Note: the PDK is modified. The flow below ran on IHP SG13G2 with a modified .lib file, in which the cells' delays, pin capacitances and power were randomly rescaled. The results are therefore not those of the original IHP SG13G2. The other PDK files (.lef, .gds, wire RC) are unchanged.

### src/rtl/mdu_result_stage.sv
// mdu_result_stage: result fix-up and output buffer behind the iterative MDU.
// Captures raw magnitudes from the MDU and applies sign correction.
// Selects the RISC-V M-extension result, including the divide-by-zero and
// signed-overflow cases.
// Holds finished results in a DEPTH-entry FIFO with a valid/ready handshake
// toward writeback.
// Optional: define MDU_RESULT_BYPASS_EN for a zero-latency path when idle.
module mdu_result_stage #(
    parameter int DEPTH = 2,
    parameter int XLEN  = 32
) (
    input  logic            clk,
    input  logic            rst,
    input  logic            in_valid,
    output logic            in_ready,
    input  logic [2:0]      in_funct3,
    input  logic [XLEN-1:0] in_hi,
    input  logic [XLEN-1:0] in_lo,
    input  logic            in_neg_q,
    input  logic            in_neg_r,
    input  logic            in_div0,
    input  logic            in_ovf,
    input  logic [XLEN-1:0] in_rs1,
    input  logic [4:0]      in_rd,
    output logic            wb_valid,
    input  logic            wb_ready,
    output logic [XLEN-1:0] wb_data,
    output logic [4:0]      wb_rd,
    output logic [2:0]      wb_count
);

    typedef enum logic [2:0] {
        OP_MUL    = 3'b000,
        OP_MULH   = 3'b001,
        OP_MULHSU = 3'b010,
        OP_MULHU  = 3'b011,
        OP_DIV    = 3'b100,
        OP_DIVU   = 3'b101,
        OP_REM    = 3'b110,
        OP_REMU   = 3'b111
    } op_e;

    // Pointer width sized so the slot array index matches exactly.
    localparam int PW    = (DEPTH > 1) ? $clog2(DEPTH) : 1;
    localparam int SLOTS = 1 << PW;

    logic [XLEN-1:0]   sel_data;
    logic              bypass;
    logic              accept;
    logic              s1_load;
    logic              s1_adv;
    logic              fifo_pop;
    logic              fifo_empty;

    logic              s1_valid_q, s1_valid_d;
    logic [XLEN-1:0]   s1_data_q,  s1_data_d;
    logic [4:0]        s1_rd_q,    s1_rd_d;
    logic [XLEN-1:0]   mem_data_q [SLOTS];
    logic [XLEN-1:0]   mem_data_d [SLOTS];
    logic [4:0]        mem_rd_q   [SLOTS];
    logic [4:0]        mem_rd_d   [SLOTS];
    logic [PW-1:0]     wr_ptr_q, wr_ptr_d;
    logic [PW-1:0]     rd_ptr_q, rd_ptr_d;
    logic [2:0]        count_q,  count_d;

    function automatic logic [PW-1:0] ptr_inc(input logic [PW-1:0] p);
        return (p == PW'(DEPTH - 1)) ? '0 : p + PW'(1);
    endfunction

    // Sign fix-up and M-extension result selection from raw magnitudes.
    always_comb begin
        logic [63:0] prod_mag;
        logic [63:0] prod;
        prod_mag = {in_hi, in_lo};
        prod     = in_neg_q ? (64'd0 - prod_mag) : prod_mag;
        sel_data = '0;
        case (op_e'(in_funct3))
            OP_MUL:                        sel_data = prod[31:0];
            OP_MULH, OP_MULHSU, OP_MULHU:  sel_data = prod[63:32];
            OP_DIV:  sel_data = in_div0 ? '1 :
                                in_ovf  ? {1'b1, {(XLEN-1){1'b0}}} :
                                in_neg_q ? -in_lo : in_lo;
            OP_DIVU: sel_data = in_div0 ? '1 : (in_neg_q ? -in_lo : in_lo);
            OP_REM:  sel_data = in_div0 ? in_rs1 :
                                in_ovf  ? '0 :
                                in_neg_r ? -in_hi : in_hi;
            OP_REMU: sel_data = in_div0 ? in_rs1 : (in_neg_r ? -in_hi : in_hi);
            default: sel_data = '0;
        endcase
    end

    assign fifo_empty = (count_q == 3'd0);
    assign fifo_pop   = !fifo_empty && wb_ready;
    assign s1_adv     = s1_valid_q && ((count_q < 3'(DEPTH)) || fifo_pop);
    assign in_ready   = !s1_valid_q || s1_adv;
    assign accept     = in_valid && in_ready;

`ifdef MDU_RESULT_BYPASS_EN
    // Idle pipeline with a ready consumer: hand the result straight out.
    assign bypass = in_valid && !s1_valid_q && fifo_empty && wb_ready;
`else
    assign bypass = 1'b0;
`endif

    assign s1_load  = accept && !bypass;
    assign wb_valid = !fifo_empty || bypass;
    assign wb_data  = bypass ? sel_data : mem_data_q[rd_ptr_q];
    assign wb_rd    = bypass ? in_rd    : mem_rd_q[rd_ptr_q];
    assign wb_count = count_q;

    // Next-state for the fix-up register and the result FIFO.
    always_comb begin
        s1_valid_d = s1_valid_q;
        s1_data_d  = s1_data_q;
        s1_rd_d    = s1_rd_q;
        mem_data_d = mem_data_q;
        mem_rd_d   = mem_rd_q;
        wr_ptr_d   = wr_ptr_q;
        rd_ptr_d   = rd_ptr_q;
        count_d    = count_q;

        if (s1_load) begin
            s1_valid_d = 1'b1;
            s1_data_d  = sel_data;
            s1_rd_d    = in_rd;
        end else if (s1_adv) begin
            s1_valid_d = 1'b0;
        end

        if (s1_adv) begin
            mem_data_d[wr_ptr_q] = s1_data_q;
            mem_rd_d[wr_ptr_q]   = s1_rd_q;
            wr_ptr_d             = ptr_inc(wr_ptr_q);
        end
        if (fifo_pop) begin
            rd_ptr_d = ptr_inc(rd_ptr_q);
        end

        case ({s1_adv, fifo_pop})
            2'b10:   count_d = count_q + 3'd1;
            2'b01:   count_d = count_q - 3'd1;
            default: count_d = count_q;
        endcase
    end

    // State registers; reset drops every held result at once.
    always_ff @(posedge clk or posedge rst) begin
        if (rst) begin
            s1_valid_q <= 1'b0;
            s1_data_q  <= '0;
            s1_rd_q    <= '0;
            wr_ptr_q   <= '0;
            rd_ptr_q   <= '0;
            count_q    <= '0;
            for (int unsigned i = 0; i < SLOTS; i++) begin
                mem_data_q[i] <= '0;
                mem_rd_q[i]   <= '0;
            end
        end else begin
            s1_valid_q <= s1_valid_d;
            s1_data_q  <= s1_data_d;
            s1_rd_q    <= s1_rd_d;
            wr_ptr_q   <= wr_ptr_d;
            rd_ptr_q   <= rd_ptr_d;
            count_q    <= count_d;
            mem_data_q <= mem_data_d;
            mem_rd_q   <= mem_rd_d;
        end
    end

endmodule

### config.mk
export PLATFORM = ihp-sg13g2
export DESIGN_NAME = mdu_result_stage
export DESIGN_NICKNAME = d
export VERILOG_FILES = /design/src/rtl/mdu_result_stage.sv
export SDC_FILE = /design/constraint.sdc
export NUM_CORES = 1
export LEC_CHECK = 0
export ABC_AREA = 1
export BUFFER_PORTS_ARGS = -buffer_cell sg13g2_buf_2
export CAP_MARGIN = 25
export CORE_ASPECT_RATIO = 0.5
export CORE_MARGIN = 18
export CORE_UTILIZATION = 36
export DETAILED_ROUTE_END_ITERATION = 8
export GPL_ROUTABILITY_DRIVEN = 0
export LIB_FILES = /design/modified/sg13g2_stdcell_typ_1p20V_25C.lib
export SLEW_MARGIN = 15
export SYNTH_ARGS = -nofsm -noshare
export SYNTH_HDL_FRONTEND = slang
export SYNTH_SLANG_ARGS = --single-unit
### constraint.sdc
create_clock -name clk -period 2.59 [get_ports clk]
set_input_delay 0.3885 -clock clk [delete_from_list [all_inputs] [get_ports clk]]
set_output_delay 0.3885 -clock clk [all_outputs]
set_load 0.02 [all_outputs]
### ihp-sg13g2_excerpts/config.mk
# From ihp-sg13g2/config.mk (excerpt)
# A value set with ?= is a default, which the design's own settings replace.
export DONT_USE_CELLS += \
sg13g2_lgcp_1 \
sg13g2_sighold \
sg13g2_slgcp_1 \
sg13g2_dfrbp_2
export IO_PLACER_V ?= Metal2
export IO_PLACER_H ?= Metal3
export MIN_ROUTING_LAYER    ?= Metal2
export MAX_ROUTING_LAYER    ?= Metal5
### ihp-sg13g2_excerpts/tech.lef
# From ihp-sg13g2/lef/sg13g2_tech.lef (excerpt)
LAYER Metal1
  TYPE ROUTING ;
  DIRECTION HORIZONTAL ;
  PITCH 0.42 ;
  WIDTH 0.16 ;
END Metal1
LAYER Metal2
  TYPE ROUTING ;
  DIRECTION VERTICAL ;
  PITCH 0.48 ;
  WIDTH 0.20 ;
END Metal2
LAYER Metal3
  TYPE ROUTING ;
  DIRECTION HORIZONTAL ;
  PITCH 0.42 ;
  WIDTH 0.20 ;
END Metal3
LAYER Metal4
  TYPE ROUTING ;
  DIRECTION VERTICAL ;
  PITCH 0.48 ;
  WIDTH 0.20 ;
END Metal4
LAYER Metal5
  TYPE ROUTING ;
  DIRECTION HORIZONTAL ;
  PITCH 0.42 ;
  WIDTH 0.20 ;
END Metal5
# From ihp-sg13g2/lef/sg13g2_stdcell.lef (excerpt)
SITE CoreSite
  CLASS CORE ;
  SIZE 0.48 BY 3.78 ;
END CoreSite
### ihp-sg13g2_excerpts/setRC.tcl
# From ihp-sg13g2/setRC.tcl (excerpt)
# Resistance in kohm and capacitance in pF, per um of wire. Final timing uses extracted values instead.
set_layer_rc -layer Metal2 -resistance 2.53519E-03 -capacitance 1.69121E-04
set_layer_rc -layer Metal3 -resistance 1.54329E-03 -capacitance 1.82832E-04
set_layer_rc -layer Metal4 -resistance 6.31424E-04 -capacitance 1.66454E-04
set_layer_rc -layer Metal5 -resistance 6.84051E-04 -capacitance 8.57431E-05
set_wire_rc -signal -resistance 2.07259E-03 -capacitance 1.73072E-04
set_wire_rc -clock -resistance 2.48603E-03 -capacitance 1.44812E-04
### ihp-sg13g2_excerpts/modified/cells.lib
/* Modified .lib (not the original IHP SG13G2 values) */
/* An excerpt, not the whole library; the values are the modified ones that the flow read. Cells:
   for some kinds of gate, the type with the most instances after synthesis of the first run. It
   also covers part of the worst setup path after synthesis of the first run. Delay tables are given
   for some arcs of that path, cut to the rows and columns near its slews and loads. The other
   tables are samples, cut to their first index points. Other cells, attributes and tables are
   omitted. */
/* /design/modified/sg13g2_stdcell_typ_1p20V_25C.lib (modified) */
library (sg13g2_stdcell_typ_1p20V_25C) {
  delay_model : table_lookup;
  capacitive_load_unit (1,pf);
  leakage_power_unit : "1pW";
  time_unit : "1ns";
  voltage_unit : "1V";
  input_threshold_pct_fall : 50;
  input_threshold_pct_rise : 50;
  nom_voltage : 1.2;
  output_threshold_pct_fall : 50;
  output_threshold_pct_rise : 50;
  slew_lower_threshold_pct_fall : 20;
  slew_lower_threshold_pct_rise : 20;
  slew_upper_threshold_pct_fall : 80;
  slew_upper_threshold_pct_rise : 80;
  power_lut_template (POWER_7x7ds1) {
    variable_1 : input_transition_time;
    variable_2 : total_output_net_capacitance;
  }
  lu_table_template (TIMING_DELAY_7x7ds1) {
    variable_1 : input_net_transition;
    variable_2 : total_output_net_capacitance;
  }
  power_lut_template (passive_POWER_7x1ds1) {
    variable_1 : input_transition_time;
  }
  cell (sg13g2_a21oi_1) {
    area : 9.072;
    cell_leakage_power : 220.941;
    pin (Y) {
      direction : "output";
      function : "!((A1*A2)+B1)";
      max_capacitance : 0.3;
      timing () {
        related_pin : "A2";
        timing_sense : negative_unate;
        timing_type : combinational;
        cell_fall (TIMING_DELAY_7x7ds1) {
          index_1 ("0.0186, 0.0966");
          index_2 ("0.001, 0.0234, 0.039");
          values ( \
            "0.0419773, 0.132713, 0.194163", \
            "0.0696242, 0.16856, 0.230519" \
          );
        }
      }
      internal_power () {
        related_pin : "B1";
        rise_power (POWER_7x7ds1) {
          index_1 ("0.0186, 0.0966");
          index_2 ("0.001, 0.0234");
          values ( \
            "0.00165358, 0.00198351", \
            "0.00160976, 0.00180001" \
          );
        }
      }
    }
    pin (A1) {
      direction : "input";
      capacitance : 0.00385782;
    }
    pin (A2) {
      direction : "input";
      capacitance : 0.00390335;
    }
    pin (B1) {
      direction : "input";
      capacitance : 0.00368421;
    }
  }
  cell (sg13g2_and3_1) {
    area : 12.7008;
    cell_leakage_power : 332.923;
    pin (X) {
      direction : "output";
      function : "(A*B*C)";
      max_capacitance : 0.3;
      timing () {
        related_pin : "A";
        timing_sense : positive_unate;
        timing_type : combinational;
        cell_rise (TIMING_DELAY_7x7ds1) {
          index_1 ("0.0186, 0.0966");
          index_2 ("0.001, 0.0234, 0.039");
          values ( \
            "0.0800114, 0.147302, 0.186429", \
            "0.108313, 0.176058, 0.215441" \
          );
        }
      }
    }
    pin (A) {
      direction : "input";
      capacitance : 0.00235822;
    }
    pin (B) {
      direction : "input";
      capacitance : 0.0023384;
    }
    pin (C) {
      direction : "input";
      capacitance : 0.00234591;
    }
  }
  cell (sg13g2_buf_1) {
    area : 7.2576;
    cell_leakage_power : 161.063;
    pin (X) {
      direction : "output";
      function : "A";
      max_capacitance : 0.3;
    }
    pin (A) {
      direction : "input";
      capacitance : 0.00199178;
    }
  }
  cell (sg13g2_buf_8) {
    area : 23.5872;
    pin (X) {
      direction : "output";
      function : "A";
      max_capacitance : 2.4;
      timing () {
        related_pin : "A";
        timing_sense : positive_unate;
        timing_type : combinational;
        cell_rise (TIMING_DELAY_7x7ds1) {
          index_1 ("0.0966, 0.174");
          index_2 ("0.001, 0.1872, 0.312");
          values ( \
            "0.111477, 0.199557, 0.251581", \
            "0.140748, 0.231165, 0.283077" \
          );
        }
      }
    }
    pin (A) {
      direction : "input";
      capacitance : 0.00753789;
    }
  }
  cell (sg13g2_dfrbpq_1) {
    area : 48.9888;
    cell_leakage_power : 995.506;
    pin (Q) {
      direction : "output";
      function : "IQ";
      max_capacitance : 0.3;
      timing () {
        related_pin : "CLK";
        timing_sense : non_unate;
        timing_type : rising_edge;
        cell_rise (TIMING_DELAY_7x7ds1) {
          index_1 ("0.0186, 0.0966, 0.174");
          index_2 ("0.001, 0.0234, 0.039");
          values ( \
            "0.164128, 0.232634, 0.278116", \
            "0.203577, 0.272687, 0.318291", \
            "0.23053, 0.299513, 0.345105" \
          );
        }
      }
    }
    pin (CLK) {
      direction : "input";
      capacitance : 0.00238192;
      internal_power () {
        rise_power (passive_POWER_7x1ds1) {
          index_1 ("0.0186, 0.0966, 0.174");
          values ( \
            "0.0124829, 0.0120464, 0.0120762" \
          );
        }
      }
    }
    pin (D) {
      direction : "input";
      capacitance : 0.00122087;
    }
    pin (RESET_B) {
      direction : "input";
      capacitance : 0.00437453;
    }
    ff (IQ,IQN) {
      clear : "RESET_B'";
      clocked_on : "CLK";
      next_state : "D";
    }
  }
  cell (sg13g2_inv_1) {
    area : 5.4432;
    cell_leakage_power : 132.937;
    pin (Y) {
      direction : "output";
      function : "!(A)";
      max_capacitance : 0.3;
      timing () {
        related_pin : "A";
        timing_sense : negative_unate;
        timing_type : combinational;
        cell_rise (TIMING_DELAY_7x7ds1) {
          index_1 ("0.0186, 0.0966");
          index_2 ("0.001, 0.0234, 0.039");
          values ( \
            "0.0131614, 0.054334, 0.0820077", \
            "0.0254934, 0.0815226, 0.110299" \
          );
        }
      }
    }
    pin (A) {
      direction : "input";
      capacitance : 0.00332624;
    }
  }
  cell (sg13g2_mux2_1) {
    area : 18.144;
    cell_leakage_power : 647.872;
    pin (X) {
      direction : "output";
      function : "(!S*A0)+(S*A1)";
      max_capacitance : 0.3;
      timing () {
        related_pin : "A0";
        timing_sense : positive_unate;
        timing_type : combinational;
        cell_rise (TIMING_DELAY_7x7ds1) {
          index_1 ("0.0186, 0.0966, 0.174");
          index_2 ("0.001, 0.0234");
          values ( \
            "0.0521009, 0.0986729", \
            "0.0755211, 0.122313", \
            "0.0914583, 0.138839" \
          );
        }
      }
    }
    pin (A0) {
      direction : "input";
      capacitance : 0.00258591;
    }
    pin (A1) {
      direction : "input";
      capacitance : 0.00268269;
    }
    pin (S) {
      direction : "input";
      capacitance : 0.00469679;
    }
  }
  cell (sg13g2_nand2_1) {
    area : 7.2576;
    cell_leakage_power : 184.428;
    pin (Y) {
      direction : "output";
      function : "!(A*B)";
      max_capacitance : 0.3;
    }
    pin (A) {
      direction : "input";
      capacitance : 0.00294365;
    }
    pin (B) {
      direction : "input";
      capacitance : 0.00303768;
    }
  }
  cell (sg13g2_nand3_1) {
    area : 9.072;
    pin (Y) {
      direction : "output";
      function : "!(A*B*C)";
      max_capacitance : 0.3;
      timing () {
        related_pin : "A";
        timing_sense : negative_unate;
        timing_type : combinational;
        cell_fall (TIMING_DELAY_7x7ds1) {
          index_1 ("0.0186, 0.0966, 0.174");
          index_2 ("0.001, 0.0234");
          values ( \
            "0.0513976, 0.210884", \
            "0.0812221, 0.253985", \
            "0.100191, 0.295225" \
          );
        }
      }
    }
    pin (A) {
      direction : "input";
      capacitance : 0.00293737;
    }
    pin (B) {
      direction : "input";
      capacitance : 0.00306968;
    }
    pin (C) {
      direction : "input";
      capacitance : 0.00303875;
    }
  }
  cell (sg13g2_nor2_1) {
    area : 7.2576;
    cell_leakage_power : 233.015;
    pin (Y) {
      direction : "output";
      function : "!(A+B)";
      max_capacitance : 0.3;
      internal_power () {
        related_pin : "B";
        rise_power (POWER_7x7ds1) {
          index_1 ("0.0186, 0.0966");
          index_2 ("0.001, 0.0234, 0.039");
          values ( \
            "0.00257644, 0.00305833, 0.00306122", \
            "0.00248022, 0.00276618, 0.00280715" \
          );
        }
      }
    }
    pin (A) {
      direction : "input";
      capacitance : 0.00285824;
    }
    pin (B) {
      direction : "input";
      capacitance : 0.00274392;
    }
  }
  cell (sg13g2_nor2_2) {
    area : 10.8864;
    pin (Y) {
      direction : "output";
      function : "!(A+B)";
      max_capacitance : 0.3;
      timing () {
        related_pin : "B";
        timing_sense : negative_unate;
        timing_type : combinational;
        cell_rise (TIMING_DELAY_7x7ds1) {
          index_1 ("0.0186, 0.0966");
          index_2 ("0.001, 0.0234");
          values ( \
            "0.0319927, 0.102297", \
            "0.0531324, 0.137239" \
          );
        }
      }
    }
    pin (A) {
      direction : "input";
      capacitance : 0.00545512;
    }
    pin (B) {
      direction : "input";
      capacitance : 0.00526806;
    }
  }
  cell (sg13g2_o21ai_1) {
    area : 9.072;
    cell_leakage_power : 191.226;
    pin (Y) {
      direction : "output";
      function : "!((A1+A2)*B1)";
      max_capacitance : 0.3;
      timing () {
        related_pin : "A1";
        timing_sense : negative_unate;
        timing_type : combinational;
        cell_rise (TIMING_DELAY_7x7ds1) {
          index_1 ("0.0186, 0.0966, 0.174");
          index_2 ("0.001, 0.0234, 0.039");
          values ( \
            "0.0681783, 0.2281, 0.337604", \
            "0.0972553, 0.261153, 0.370945", \
            "0.116162, 0.28944, 0.399635" \
          );
        }
      }
    }
    pin (A1) {
      direction : "input";
      capacitance : 0.00323669;
    }
    pin (A2) {
      direction : "input";
      capacitance : 0.00320698;
    }
    pin (B1) {
      direction : "input";
      capacitance : 0.00308124;
    }
  }
  cell (sg13g2_or2_1) {
    area : 9.072;
    cell_leakage_power : 249.322;
    pin (X) {
      direction : "output";
      function : "(A+B)";
      max_capacitance : 0.3;
      timing () {
        related_pin : "A";
        timing_sense : positive_unate;
        timing_type : combinational;
        cell_rise (TIMING_DELAY_7x7ds1) {
          index_1 ("0.0186, 0.0966");
          index_2 ("0.001, 0.0234, 0.039");
          values ( \
            "0.0569304, 0.123564, 0.167432", \
            "0.0944657, 0.161628, 0.205549" \
          );
        }
      }
    }
    pin (A) {
      direction : "input";
      capacitance : 0.00308594;
    }
    pin (B) {
      direction : "input";
      capacitance : 0.0028714;
    }
  }
  cell (sg13g2_xnor2_1) {
    area : 14.5152;
    cell_leakage_power : 266.831;
    pin (Y) {
      direction : "output";
      function : "!(A^B)";
      max_capacitance : 0.3;
      timing () {
        related_pin : "A";
        timing_sense : non_unate;
        timing_type : combinational;
        cell_rise (TIMING_DELAY_7x7ds1) {
          index_1 ("0.0186, 0.0966");
          index_2 ("0.001, 0.0234");
          values ( \
            "0.041885, 0.14354", \
            "0.0630921, 0.168309" \
          );
        }
      }
    }
    pin (A) {
      direction : "input";
      capacitance : 0.00624019;
    }
    pin (B) {
      direction : "input";
      capacitance : 0.00564802;
    }
  }
}
# results with the modified .lib
==> Cells and area after synthesis of the first run, for the excerpt's cell types <==
{ "synth_cell_usage": {"columns": ["cell", "count", "total_area_um2"], "rows": [
  ["nor2_1", 199, 1444.3],
  ["a21oi_1", 171, 1551.3],
  ["inv_1", 148, 805.6],
  ["dfrbpq_1", 117, 5731.7],
  ["o21ai_1", 79, 716.7],
  ["buf_1", 53, 384.7],
  ["nand2_1", 45, 326.6],
  ["xnor2_1", 37, 537.1],
  ["mux2_1", 32, 580.6],
  ["nand3_1", 31, 281.2],
  ["and3_1", 11, 139.7],
  ["nor2_2", 5, 54.4],
  ["buf_8", 1, 23.6],
  ["or2_1", 1, 9.1],
  ["types not in the excerpt (21)", 168, 1896.0],
  ["total", 1098, 14482.5]
]} }

==> Slew, load and delay along the worst setup path after synthesis of the first run <==
No wires, ideal clock.
{ "synth_launch": {"path_type": "input to register", "port_arrival_ns": 0.3885} }
{ "synth_path_arcs": {"columns": ["cell", "arc", "edge_in_out", "input_transition_ns", "fanout", "output_load_pF", "arc_delay_ns"], "rows": [
  ["nor2_2", "A to Y", "fall to rise", 0.0000, 4, 0.0126, 0.0694],
  ["nand4_1", "A to Y", "rise to fall", 0.0694, 3, 0.0101, 0.1742],
  ["nor3_2", "C to Y", "fall to rise", 0.1760, 4, 0.0127, 0.1472],
  ["nand4_1", "A to Y", "rise to fall", 0.1392, 2, 0.0080, 0.1802],
  ["nor3_2", "C to Y", "fall to rise", 0.1618, 3, 0.0092, 0.1257],
  ["nand3_1", "A to Y", "rise to fall", 0.1165, 2, 0.0074, 0.1374],
  ["nor3_2", "C to Y", "fall to rise", 0.1160, 2, 0.0064, 0.1015],
  ["nand3_1", "A to Y", "rise to fall", 0.0932, 4, 0.0144, 0.1829],
  ["nor3_2", "C to Y", "fall to rise", 0.1718, 1, 0.0077, 0.1202],
  ["buf_8", "A to X", "rise to rise", 0.1093, 8, 0.0629, 0.1457],
  ["buf_16", "A to X", "rise to rise", 0.0566, 10, 0.0549, 0.1012],
  ["a21o_1", "A1 to X", "rise to rise", 0.0347, 2, 0.0061, 0.1002],
  ["nand2b_1", "A_N to Y", "rise to rise", 0.0400, 1, 0.0040, 0.0818],
  ["a21oi_1", "A2 to Y", "rise to fall", 0.0393, 1, 0.0051, 0.0664],
  ["nor2_2", "B to Y", "fall to rise", 0.0565, 1, 0.0012, 0.0430]
]} }
{ "synth_path_end": {"arrival_ns": 2.1656, "t_required_ns": 2.4645, "path_slack_ns": 0.2988} }

# results with the modified .lib
==> results of run 1 <==
sequential cells by signal (all words and copies together), names as in the netlist:
register    cells
s1_valid_q      1
wb_count        3
s1_rd_q         5
wr_ptr_q        1
mem_data_q     64
s1_data_q      32
rd_ptr_q        1
mem_rd_q       10
layout make-up:
| class | instances | share of cell area |
|---|---|---|
| sequential | 117 | 0.3117 |
| clock buffer | 60 | 0.1263 |
| multi-input combinational | 758 | 0.3917 |
| timing repair buffer | 276 | 0.1255 |
| inverter | 150 | 0.04480 |
routing by layer:
metal / vias to the layer above / wire, um / GRT usage
Metal5: - / 9 / 0
Metal4: 2 / 1433 / 0.001706
Metal3: 238 / 15040 / 0.1245
Metal2: 3820 / 20060 / 0.2231
Metal1: 4204 / - / -
final timing paths:
kind                       slack (ps)      startpoint              to  cells after the start
setup / recovery                  250        in_lo[0]    s1_data_q[4]                     17
hold / removal                    240        in_valid      s1_valid_q                      3
setup reg to reg                  800     wb_count[1]  mem_data_q[61]                     10
hold reg to reg                   290  mem_data_q[40]  mem_data_q[40]                      1
max in group asynchronous        1430             rst   mem_data_q[8]                      5
min in group asynchronous         360             rst  mem_data_q[53]                      2
where the power goes:
part / switching [mW] / internal (mW)
logic: 1.26 / 0.878
clock network: 0.778 / 3.03
registers: 0.229 / 3.77
cell families (layout without fill, tap and decap cells):
| kind of cell | Yosys count | count (layout) | synth area share |
|---|---|---|---|
| AOI/OAI and AO/OA | 265 | 265 | 0.1708 |
| xor gates and xnor gates | 41 | 41 | 0.04109 |
| buffers and inverters | 223 | 486 | 0.1069 |
| DFF | 117 | 117 | 0.3958 |
| muxes | 32 | 32 | 0.04009 |
| and+or+nand+nor | 420 | 420 | 0.2454 |
stage by stage:
step / total power [mW] / hold WS (ps) / instance area, um2
after floorplan: 5.317 / 270.9 / 14480
final: 9.952 / 243.2 / 18390
after global placement: 6.106 / 281.7 / 16070
after CTS: 10.01 / 221.1 / 18390
after detailed placement: 6.163 / 282.5 / 16070
after global routing: 10.37 / 213.6 / 18390
critical path, delay by kind of cell:
kind,cells,cell delay (ps)
simple gates,12,1570
buf+inv,3,410
compound gates,2,170
layout by cell type (no fill, tap or decap):
| cell | n |
|---|---|
| sg13g2_nor2_1 | 199 |
| sg13g2_a21oi_1 | 171 |
| sg13g2_buf_2 | 170 |
| sg13g2_inv_1 | 148 |
| sg13g2_dfrbpq_1 | 117 |
| sg13g2_buf_1 | 116 |
| sg13g2_o21ai_1 | 79 |
| sg13g2_nor3_1 | 54 |
| sg13g2_buf_16 | 49 |
| sg13g2_nand2_1 | 45 |
| sg13g2_xnor2_1 | 37 |
| sg13g2_mux2_1 | 32 |
| sg13g2_nand3_1 | 31 |
| sg13g2_nor4_1 | 12 |
| sg13g2_and3_1 | 11 |
| sg13g2_nand2b_1 | 10 |
| sg13g2_nor2b_1 | 10 |
| sg13g2_and2_1 | 10 |
| sg13g2_nand4_1 | 8 |
| sg13g2_nand3b_1 | 8 |
| sg13g2_nor3_2 | 7 |
| sg13g2_nand2_2 | 7 |
| sg13g2_nor2_2 | 5 |
| sg13g2_a221oi_1 | 5 |
| sg13g2_a21o_1 | 5 |
| sg13g2_a21oi_2 | 4 |
| sg13g2_xor2_1 | 4 |
| sg13g2_nor2b_2 | 1 |
| sg13g2_inv_4 | 1 |
| sg13g2_inv_2 | 1 |
| sg13g2_a22oi_1 | 1 |
| sg13g2_nand2b_2 | 1 |
| sg13g2_or2_1 | 1 |
| sg13g2_buf_8 | 1 |
==> Flow_metrics.wiki, run 1 <==
{| class="wikitable"
! Metric !! Value
|-
| Status || complete, but fails checks
|-
| Failing checks || max-fanout violations
|-
| Summed negative setup slack over all endpoints || 0 ps
|-
| Remaining global-route overflow || 0
|-
| Die area || 56840 um2
|-
| Most frequently used cell type in the post-synthesis netlist || sg13g2_nor2_1
|-
| Tightest slew margin relative to the limit || 0.8510
|-
| Post-route setup slack || 249.9 ps
|-
| Total track usage || 0.08426
|-
| Achievable frequency || 427.3 MHz
|-
| CTS Buffer Depth || 3
|-
| Part of the cycle the worst path needs || 0.9035
|-
| Most used flip-flop cell after synthesis || sg13g2_dfrbpq_1
|-
| Final setup fails || 0
|-
| Routed wire length || 36.55 mm
|-
| Power density over the cells || 541.2 nW/um2
|-
| Warnings, synthesis || 1
|-
| Number of antenna violations at the first check in global routing || 0
|-
| Buffers added on ports || 153
|-
| DR vias || 8264
|-
| Number of global-route vias before repair || 8346
|-
| Total leakage power || 2682 nW
|-
| Synthesized area per cell || 13.19 um2
|-
| Layout net count || 1464
|-
| Number of max-fanout violations in the final report || 1
|-
| Proportion of synthesized chip area in sequential cells || 0.3958
|-
| Worst Setup End Kind || flop
|-
| Number of cells after detailed placement || 1301
|-
| Multi-input gate area || 7203 um2
|-
| Non-filler cells, final || 1361
|-
| Top cells by area, synth || sg13g2_dfrbpq_1, sg13g2_a21oi_1, sg13g2_nor2_1
|-
| Number of max-cap violations || 0
|-
| Storage cell area || 5732 um2
|-
| Number of different library cells in the post-synthesis netlist || 35
|-
| Antenna Diode Count || 0
|-
| Count of pins on the block boundary || 154
|-
| Max-slew violation count || 0
|-
| Core Rows || 37
|-
| Flop and latch count out of synthesis || 117
|-
| Setup repair bufs after CTS || 0
|-
| Final core utilization || 0.4643
|-
| WS Path Type || input pin to flop
|-
| CTS Root Buffer Type || sg13g2_buf_16
|-
| Maximum level of the CTS H-tree || 5
|-
| Wire per inst || 26.85 um
|-
| Critical path arrival || 2550 ps
|-
| Most common library cells after synthesis || sg13g2_nor2_1, sg13g2_a21oi_1, sg13g2_inv_1
|-
| Sinks on Clock Net || 117
|-
| Later-pin clock latency in the skew report || 330 ps
|-
| Count of cells resized by post-cts repair || 0
|-
| Cell count after synthesis || 1098
|-
| Pin count of the biggest net entering global routing || 17
|-
| Transition time of the tightest slew-check pin || 373.6 ps
|-
| Tap cells || 0
|-
| Ordered list of cells on the worst path || buf_2 > nor2_2 > nand4_1 > nor3_2 > nand4_1 > nor3_2 > nand3_1 > nor3_2 > nand3_1 > nor3_2 > buf_8 > buf_2 > nand2_1 > a21oi_1 > nor2_1 > a21oi_1 > nor2_1
|-
| Routed Antenna Nets || 0
|-
| Via/cell ratio || 6.072
|-
| Half-perimeter wire length of the detailed placement result || 29.46 mm
|-
| Maximum fanout count along the critical path || 8
|-
| Chip height || 177.8 um
|-
| Kind of path behind the tightest hold check || input pin to flop
|-
| Largest voltage drop on the vdd net || 8975 uV
|-
| Post-Synthesis Cell Area || 14480 um2
|-
| Synth area leader || sg13g2_dfrbpq_1
|-
| Clock buffers created by TritonCTS || 49
|-
| CTS Hold Buffers Added || 0
|-
| Top cell type's share of synthesized area || 0.3958
|-
| Period minus WS final || 2340 ps
|-
| Post-synthesis net count || 1210
|-
| Filler cell count || 2413
|-
| Clock-pin transition on the worst setup and hold timing paths || 20 ps
|-
| TritonCTS clock tree || built
|-
| Unrepaired setup endpoints after global routing || false
|-
| Final Hold Vio Count || 0
|-
| Data required time at the worst endpoint || 2800 ps
|-
| Initial cell density of the core || 0.3656
|-
| CP peak stage delay || 240 ps
|-
| Max Clock Skew || 6.156 ps
|-
| Fraction of final layout cells with drive strength greater than 1 || 0.1815
|-
| Die X || 319.7 um
|-
| Kind of launch point of the worst setup path || input pin
|-
| Relative area change from synthesis to final layout || 26.97%
|-
| Core ar. || 39610 um2
|-
| Max stage delay cell, worst path || sg13g2_nand4_1
|-
| Worst setup slack after placement || -28.84 ps
|-
| First-pass GRT wire length || 56.48 mm
|-
| DRC violations left || 0
|-
| Cell occurring most often along the worst timing path || sg13g2_nor3_2
|-
| Starting DRT DRC Count || 596
|-
| Number of iterations in the first detailed-routing pass || 5
|}
No activity file was read; power rests on OpenSTA's default activity.
==> inputs of run 2 (changes only) <==
Settings changed: ABC_AREA 1 to 0, TNS_END_PERCENT set to 10.
# results with the modified .lib
==> run 2 against run 1 <==
Net effect:
- the flow still finishes with violations (max-fanout violations)
- largest cell class unchanged
- flip-flop and latch count did not move
- largest power group unchanged
- routed wire length barely moved
- setup slack improved by 390 ps
- register-to-register slack improved by 70 ps
- final area fell by 2.3%
- critical endpoint is now s1_data_q[9]
==> Flow_metrics.wiki, run 2 <==
{| class="wikitable"
! Metric !! Value
|-
| Total track usage || 0.08430
|-
| Core Rows || 37
|-
| Via/cell ratio || 6.781
|-
| Transition time of the tightest slew-check pin || 564.7 ps
|-
| Proportion of power drawn by the clock network || 0.370
|-
| Ordered list of cells on the worst path || buf_2 > nor3_1 > nand3b_1 > or3_1 > buf_1 > o21ai_1 > xnor2_1 > a221oi_1 > a22oi_1
|-
| CTS Buffer Depth || 3
|-
| Routed Antenna Nets || 0
|-
| Top cell type's share of synthesized area || 0.3989
|-
| Number of antenna violations at the first check in global routing || 0
|-
| Warnings, synthesis || 1
|-
| Total leakage power || 2741 nW
|-
| Part of the cycle the worst path needs || 0.7545
|-
| Routed wire length on Metal4 || 1.841 mm
|-
| Cells on worst reg2reg path || 6
|-
| Setup slack of the most critical reg-to-reg path || 870 ps
|-
| Period minus WS final || 1954 ps
|-
| Worst Setup End Kind || flop
|-
| Achievable frequency || 511.8 MHz
|-
| Top cells by area, synth || sg13g2_dfrbpq_1, sg13g2_mux2_1, sg13g2_xnor2_1
|-
| Top library cells by usage in the layout, fill and taps aside || sg13g2_buf_2, sg13g2_mux2_1, sg13g2_dfrbpq_1
|-
| CP endpoint || s1_data_q[9]
|-
| Chip height || 177.3 um
|-
| Metal3 Wirelength || 15.32 mm
|-
| Biggest register || mem_data_q
|-
| CTS Root Buffer Type || sg13g2_buf_16
|-
| CTS Hold Buffers Added || 0
|-
| Combinational fraction of design power || 0.221
|-
| Number of max-cap violations || 0
|-
| Kind of path behind the tightest hold check || input pin to flop
|-
| Status || complete, but fails checks
|-
| Switching Share || 0.2147
|-
| Sinks on Clock Net || 117
|-
| Unrepaired setup endpoints after global routing || false
|-
| Count of cells resized by post-cts repair || 0
|-
| Routed wire length || 36.55 mm
|-
| Endpoint of the most critical register-to-register path || mem_data_q[23]
|-
| Worst flop-to-flop path startpoint || wb_count[1]
|-
| Crit path max-delay family || simple AND/OR/NAND/NOR gates
|-
| Most common library cells after synthesis || sg13g2_mux2_1, sg13g2_dfrbpq_1, sg13g2_o21ai_1
|-
| Die area || 56470 um2
|-
| Path length in cells of the critical path || 9
|-
| Later-pin clock latency in the skew report || 330 ps
|-
| Worst setup slack after placement || 374.0 ps
|-
| Filler cell count || 2343
|-
| Part of the total power dissipated in sequential elements || 0.409
|-
| Wire per inst || 33.20 um
|-
| Top flop regs || mem_data_q x64, s1_data_q x32, mem_rd_q x10
|-
| Initial cell density of the core || 0.3640
|-
| Remaining global-route overflow || 0
|-
| Clock buffers created by TritonCTS || 49
|-
| Summed negative setup slack over all endpoints || 0 ps
|-
| Most common library cell in the layout ignoring fill and taps || sg13g2_buf_2
|-
| Final Hold Vio Count || 0
|-
| TritonCTS clock tree || built
|-
| Number of different library cells in the post-synthesis netlist || 33
|-
| Max-slew violation count || 0
|-
| Tap cells || 0
|-
| Number of iterations in the first detailed-routing pass || 4
|-
| DRC violations left || 0
|-
| Count of pins on the block boundary || 154
|-
| Failing checks || max-fanout violations
|-
| First-pass GRT wire length || 55.31 mm
|-
| Metal2 Routed Length || 19.37 mm
|-
| Maximum fanout count along the critical path || 8
|-
| Clock-pin transition on the worst setup and hold timing paths || 20 ps
|-
| Largest voltage drop on the vdd net || 9784 uV
|-
| Most used flip-flop cell after synthesis || sg13g2_dfrbpq_1
|-
| Post-route setup slack || 636.0 ps
|-
| Core ar. || 39470 um2
|-
| Critical path arrival || 2140 ps
|-
| Buffers added on ports || 153
|-
| Crit path from || in_lo[25]
|-
| Number of global-route vias before repair || 7511
|-
| Maximum level of the CTS H-tree || 5
|-
| Fraction of final layout cells with drive strength greater than 1 || 0.2107
|-
| Data required time at the worst endpoint || 2780 ps
|-
| Number of flip-flops under the largest register name || 64
|-
| Post-synthesis net count || 1005
|-
| Number of max-fanout violations in the final report || 1
|-
| Antenna Diode Count || 0
|-
| Pin count of the biggest net entering global routing || 17
|-
| Starting DRT DRC Count || 485
|-
| Power density over the cells || 576.7 nW/um2
|-
| Final setup fails || 0
|-
| Max Clock Skew || 5.327 ps
|-
| Max stage delay cell, worst path || sg13g2_or3_1
|-
| Layout net count || 1204
|-
| Cell internal pwr || 8.130 mW
|-
| CP peak stage delay || 330 ps
|-
| Kind of launch point of the worst setup path || input pin
|-
| Setup repair bufs after CTS || 0
|-
| Synth area leader || sg13g2_dfrbpq_1
|-
| Flop and latch count out of synthesis || 117
|-
| Buf+Inv Stages, Crit Path || 2
|-
| Proportion of synthesized chip area in sequential cells || 0.3989
|-
| Most frequently used cell type in the post-synthesis netlist || sg13g2_mux2_1
|-
| Half-perimeter wire length of the detailed placement result || 29.48 mm
|-
| Die X || 318.6 um
|-
| Synthesized area per cell || 16.09 um2
|-
| WS Path Type || input pin to flop
|-
| Post-Synthesis Cell Area || 14370 um2
|-
| Switching power summed over all nets || 2.224 mW
|-
| Tightest slew margin relative to the limit || 0.7748
|-
| Cell count after synthesis || 893
|-
| DR vias || 7466
|-
| Relative area change from synthesis to final layout || 24.97%
|}
run 2: cell types whose count changed after synthesis, sizes merged, moves of 24 or more:
cell and delta:
a221oi +31, nor3 -41, a22oi +29, buf +24, inv -100, mux2 +88, a21oi -145, nor2 -168
run 2: per-layer routing:
| metal | vias to the layer above | track usage | share of wire |
|---|---|---|---|
| Metal1 | 3647 | - | - |
| Metal2 | 3543 | 0.2232 | 0.53 |
| Metal3 | 267 | 0.1256 | 0.42 |
| Metal4 | 9 | 0.0004683 | 0.050 |
| Metal5 | - | 0 | 0.00055 |
run 2: stage by stage:
step / total power [mW] / instance area, um2 / cells / hold WS [ps] / utilization
3_3_place_gp: 6.495 / 15640 / 1041 / 279.0 / 0.3961
5_1_grt: 10.74 / 17960 / 1101 / 212.7 / 0.4550
6_report: 10.36 / 17960 / 1101 / 237.7 / 0.4550
2_1_floorplan: 5.663 / 14370 / 893 / 268.8 / -
4_1_cts: 10.41 / 17960 / 1101 / 220.9 / 0.4550
3_5_place_dp: 6.555 / 15640 / 1041 / 281.3 / 0.3961
run 2: area by class of cell:
cell class,instances,area (um2),area share
clock buffer,60,2322,0.1293
sequential,117,5732,0.3192
inverter,50,272.2,0.01515
multi-input combinational,629,7517,0.4186
timing repair buffer,245,2116,0.1178
run 2: kinds of logic (layout without fill, tap and decap cells):
| group | count (synthesis) | in the layout | share of synthesized area |
|---|---|---|---|
| AOI/OAI and AO/OA | 199 | 199 | 0.1460 |
| xor gates and xnor gates | 64 | 64 | 0.06465 |
| buffers and inverters | 147 | 355 | 0.07804 |
| muxes | 120 | 120 | 0.1515 |
| and+or+nand+nor | 246 | 246 | 0.1609 |
| DFF | 117 | 117 | 0.3989 |
run 2: power by group through the flow:
stage                     registers (mW)  clock network [mW]  logic [mW]
final                               4.24                3.83        2.29
after global routing                4.31                3.94        2.49
after CTS                           4.24                3.84        2.32
after detailed placement            4.25                   0        2.30
after global placement              4.21                   0        2.28
after floorplan                     4.11                   0        1.56
run 2: worst min path at each step:
| stage | slack (ps) | cells after the start | to | startpoint |
|---|---|---|---|---|
| after floorplan | 270 | 1 | wr_ptr_q | wr_ptr_q |
| after global placement | 280 | 1 | wr_ptr_q | wr_ptr_q |
| after detailed placement | 280 | 1 | mem_rd_q[5] | mem_rd_q[5] |
| after CTS | 220 | 2 | s1_rd_q[2] | in_rd[2] |
| after global routing | 210 | 2 | s1_rd_q[2] | in_rd[2] |
| final | 240 | 2 | s1_rd_q[2] | in_rd[2] |
==> inputs of run 3 (changes only) <==
Clock period 2.59 ns to 1.63 ns, I/O delays scaled along.
# results with the modified .lib
==> run 3 against run 2 <==
Net effect:
- critical endpoint unchanged
- register-to-register slack got worse by 700 ps
- die area is the same
- the flow still finishes with violations (max-fanout violations)
- utilization grew 2.8 points
==> Flow_metrics.wiki, run 3 (same netlist as run 2, synthesis figures left out) <==
{| class="wikitable"
! Metric !! Value
|-
| Status || complete, but fails checks
|-
| Failing checks || max-fanout violations
|-
| Maximum fanout count along the critical path || 5
|-
| Total track usage || 0.08723
|-
| Kind of launch point of the worst setup path || input pin
|-
| Top library cells by usage in the layout, fill and taps aside || sg13g2_buf_2, sg13g2_buf_1, sg13g2_mux2_1
|-
| WS Path Type || input pin to flop
|-
| Number of iterations in the first detailed-routing pass || 5
|-
| Buf+Inv Stages, Crit Path || 2
|-
| Max-slew violation count || 0
|-
| Cell occurring most often along the worst timing path || sg13g2_or4_1
|-
| CTS Hold Buffers Added || 0
|-
| Number of antenna violations at the first check in global routing || 0
|-
| Routed wire length on Metal4 || 1.949 mm
|-
| Maximum level of the CTS H-tree || 5
|-
| Total leakage power || 2654 nW
|-
| Unrepaired setup endpoints after global routing || false
|-
| Wire per inst || 30.99 um
|-
| Most common library cell in the layout ignoring fill and taps || sg13g2_buf_2
|-
| Worst Hold Margin || 86.53 ps
|-
| Biggest register || mem_data_q
|-
| Transition time of the tightest slew-check pin || 469.9 ps
|-
| Tightest slew margin relative to the limit || 0.8126
|-
| Number of max-cap violations || 0
|-
| Number of max-fanout violations in the final report || 1
|-
| Power density over the cells || 871.3 nW/um2
|-
| Clock buffers created by TritonCTS || 49
|-
| Top flop regs || mem_data_q x64, s1_data_q x32, mem_rd_q x10
|-
| Final Hold Vio Count || 0
|-
| Die X || 318.6 um
|-
| Later-pin clock latency in the skew report || 330 ps
|-
| CP peak stage delay || 260 ps
|-
| Grt Metal2 use || 0.2288
|-
| CTS Buffer Depth || 3
|-
| Fraction of final layout cells with drive strength greater than 1 || 0.2153
|-
| Half-perimeter wire length of the detailed placement result || 30.29 mm
|-
| DR vias || 7776
|-
| First-pass GRT wire length || 56.94 mm
|-
| Period minus WS final || 1587 ps
|-
| Remaining global-route overflow || 0
|-
| Metal4 Track Usage GR || 0.002264
|-
| TritonCTS clock tree || built
|-
| Final setup fails || 0
|-
| Clock-pin transition on the worst setup and hold timing paths || 20 ps
|-
| Part of the cycle the worst path needs || 0.9736
|-
| Ordered list of cells on the worst path || buf_2 > or4_1 > or4_1 > or3_1 > buf_1 > o21ai_1 > xnor2_1 > a221oi_1 > a22oi_1
|-
| Metal2 Routed Length || 20.32 mm
|-
| Via/cell ratio || 6.343
|-
| Metal3 Wirelength || 15.70 mm
|-
| Count of pins on the block boundary || 154
|-
| Starting DRT DRC Count || 591
|-
| Metal3 track utilization from global routing || 0.1302
|-
| Number of flip-flops under the largest register name || 64
|-
| Number of global-route vias before repair || 7885
|-
| Worst Setup End Kind || flop
|-
| Pin count of the biggest net entering global routing || 17
|-
| Critical path arrival || 1770 ps
|-
| Core Rows || 37
|-
| Chip height || 177.3 um
|-
| Tap cells || 0
|-
| Relative area change from synthesis to final layout || 32.59%
|-
| Layout net count || 1329
|-
| CTS Root Buffer Type || sg13g2_buf_16
|-
| Initial cell density of the core || 0.3640
|-
| Buffers added on ports || 153
|-
| Antenna Diode Count || 0
|-
| Data required time at the worst endpoint || 1820 ps
|-
| DRC violations left || 0
|-
| GR peak layer || Metal2
|-
| Crit path max-delay family || simple AND/OR/NAND/NOR gates
|-
| Sinks on Clock Net || 117
|-
| Final core utilization || 0.4827
|-
| Non-filler cells, final || 1226
|-
| Die area || 56470 um2
|-
| Routed Antenna Nets || 0
|-
| Max Clock Skew || 9.542 ps
|-
| Final Total Pwr || 16.60 mW
|-
| Largest voltage drop on the vdd net || 17840 uV
|-
| Max stage delay cell, worst path || sg13g2_or4_1
|-
| Core ar. || 39470 um2
|-
| Achievable frequency || 630.1 MHz
|-
| Number of cells after detailed placement || 1166
|-
| Routed wire length || 37.99 mm
|-
| Kind of path behind the tightest hold check || input pin to flop
|}
## run 3: cell types whose count changed in the layout (fill, tap and decap cells not counted)
cell,delta
sg13g2_a21oi_2,+1
sg13g2_buf_8,+8
sg13g2_buf_2,+22
sg13g2_nor4_2,+1
sg13g2_buf_1,+95
sg13g2_nor4_1,-1
sg13g2_a21oi_1,-1
## run 3: layer usage
metal,part of all wire,vias up
Metal1,-,3887
Metal2,0.53,3625
Metal3,0.41,259
Metal4,0.051,5
Metal5,0.00071,-
## run 3: where the power goes
part           internal, mW  switching [mW]
Clock                  4.82            1.25
Sequential             6.21           0.528
Combinational          1.95            1.84
## run 3: per-stage QoR
step | setup slack (ps) | cell area (um2) | TNS, ps
final | 42.96 | 19050 | 0
after global routing | 5.426 | 19050 | 0
after CTS | 32.74 | 19030 | 0
after floorplan | -27.51 | 14490 | -74.52
after detailed placement | -253.0 | 16710 | -5166
after global placement | -249.3 | 16710 | -5264
## run 3: final timing paths
kind	startpoint	endpoint	slack, ps	depth (start not counted)
max	in_lo[13]	s1_data_q[9]	40	9
min	in_rd[0]	s1_rd_q[0]	90	2
max reg2reg	wb_count[1]	mem_data_q[28]	170	5
min reg2reg	mem_data_q[57]	mem_data_q[57]	280	1
max in group asynchronous	rst	mem_rd_q[6]	890	4
min in group asynchronous	rst	mem_data_q[11]	350	3
## run 3: final cells by class
class / count / area [um2]
multi-input combinational: 629 / 7533
sequential: 117 / 5732
clock buffer: 60 / 2322
inverter: 50 / 272.2
timing repair buffer: 370 / 3193
fill: 2244 / 20420
## run 3: timing repair
| item | 4_1_cts | 5_1_grt |
|---|---|---|
| resized for setup | 0 | 3 |
| setup endpoints to repair | 0 | 9 |
| setup buffers | 0 | 0 |
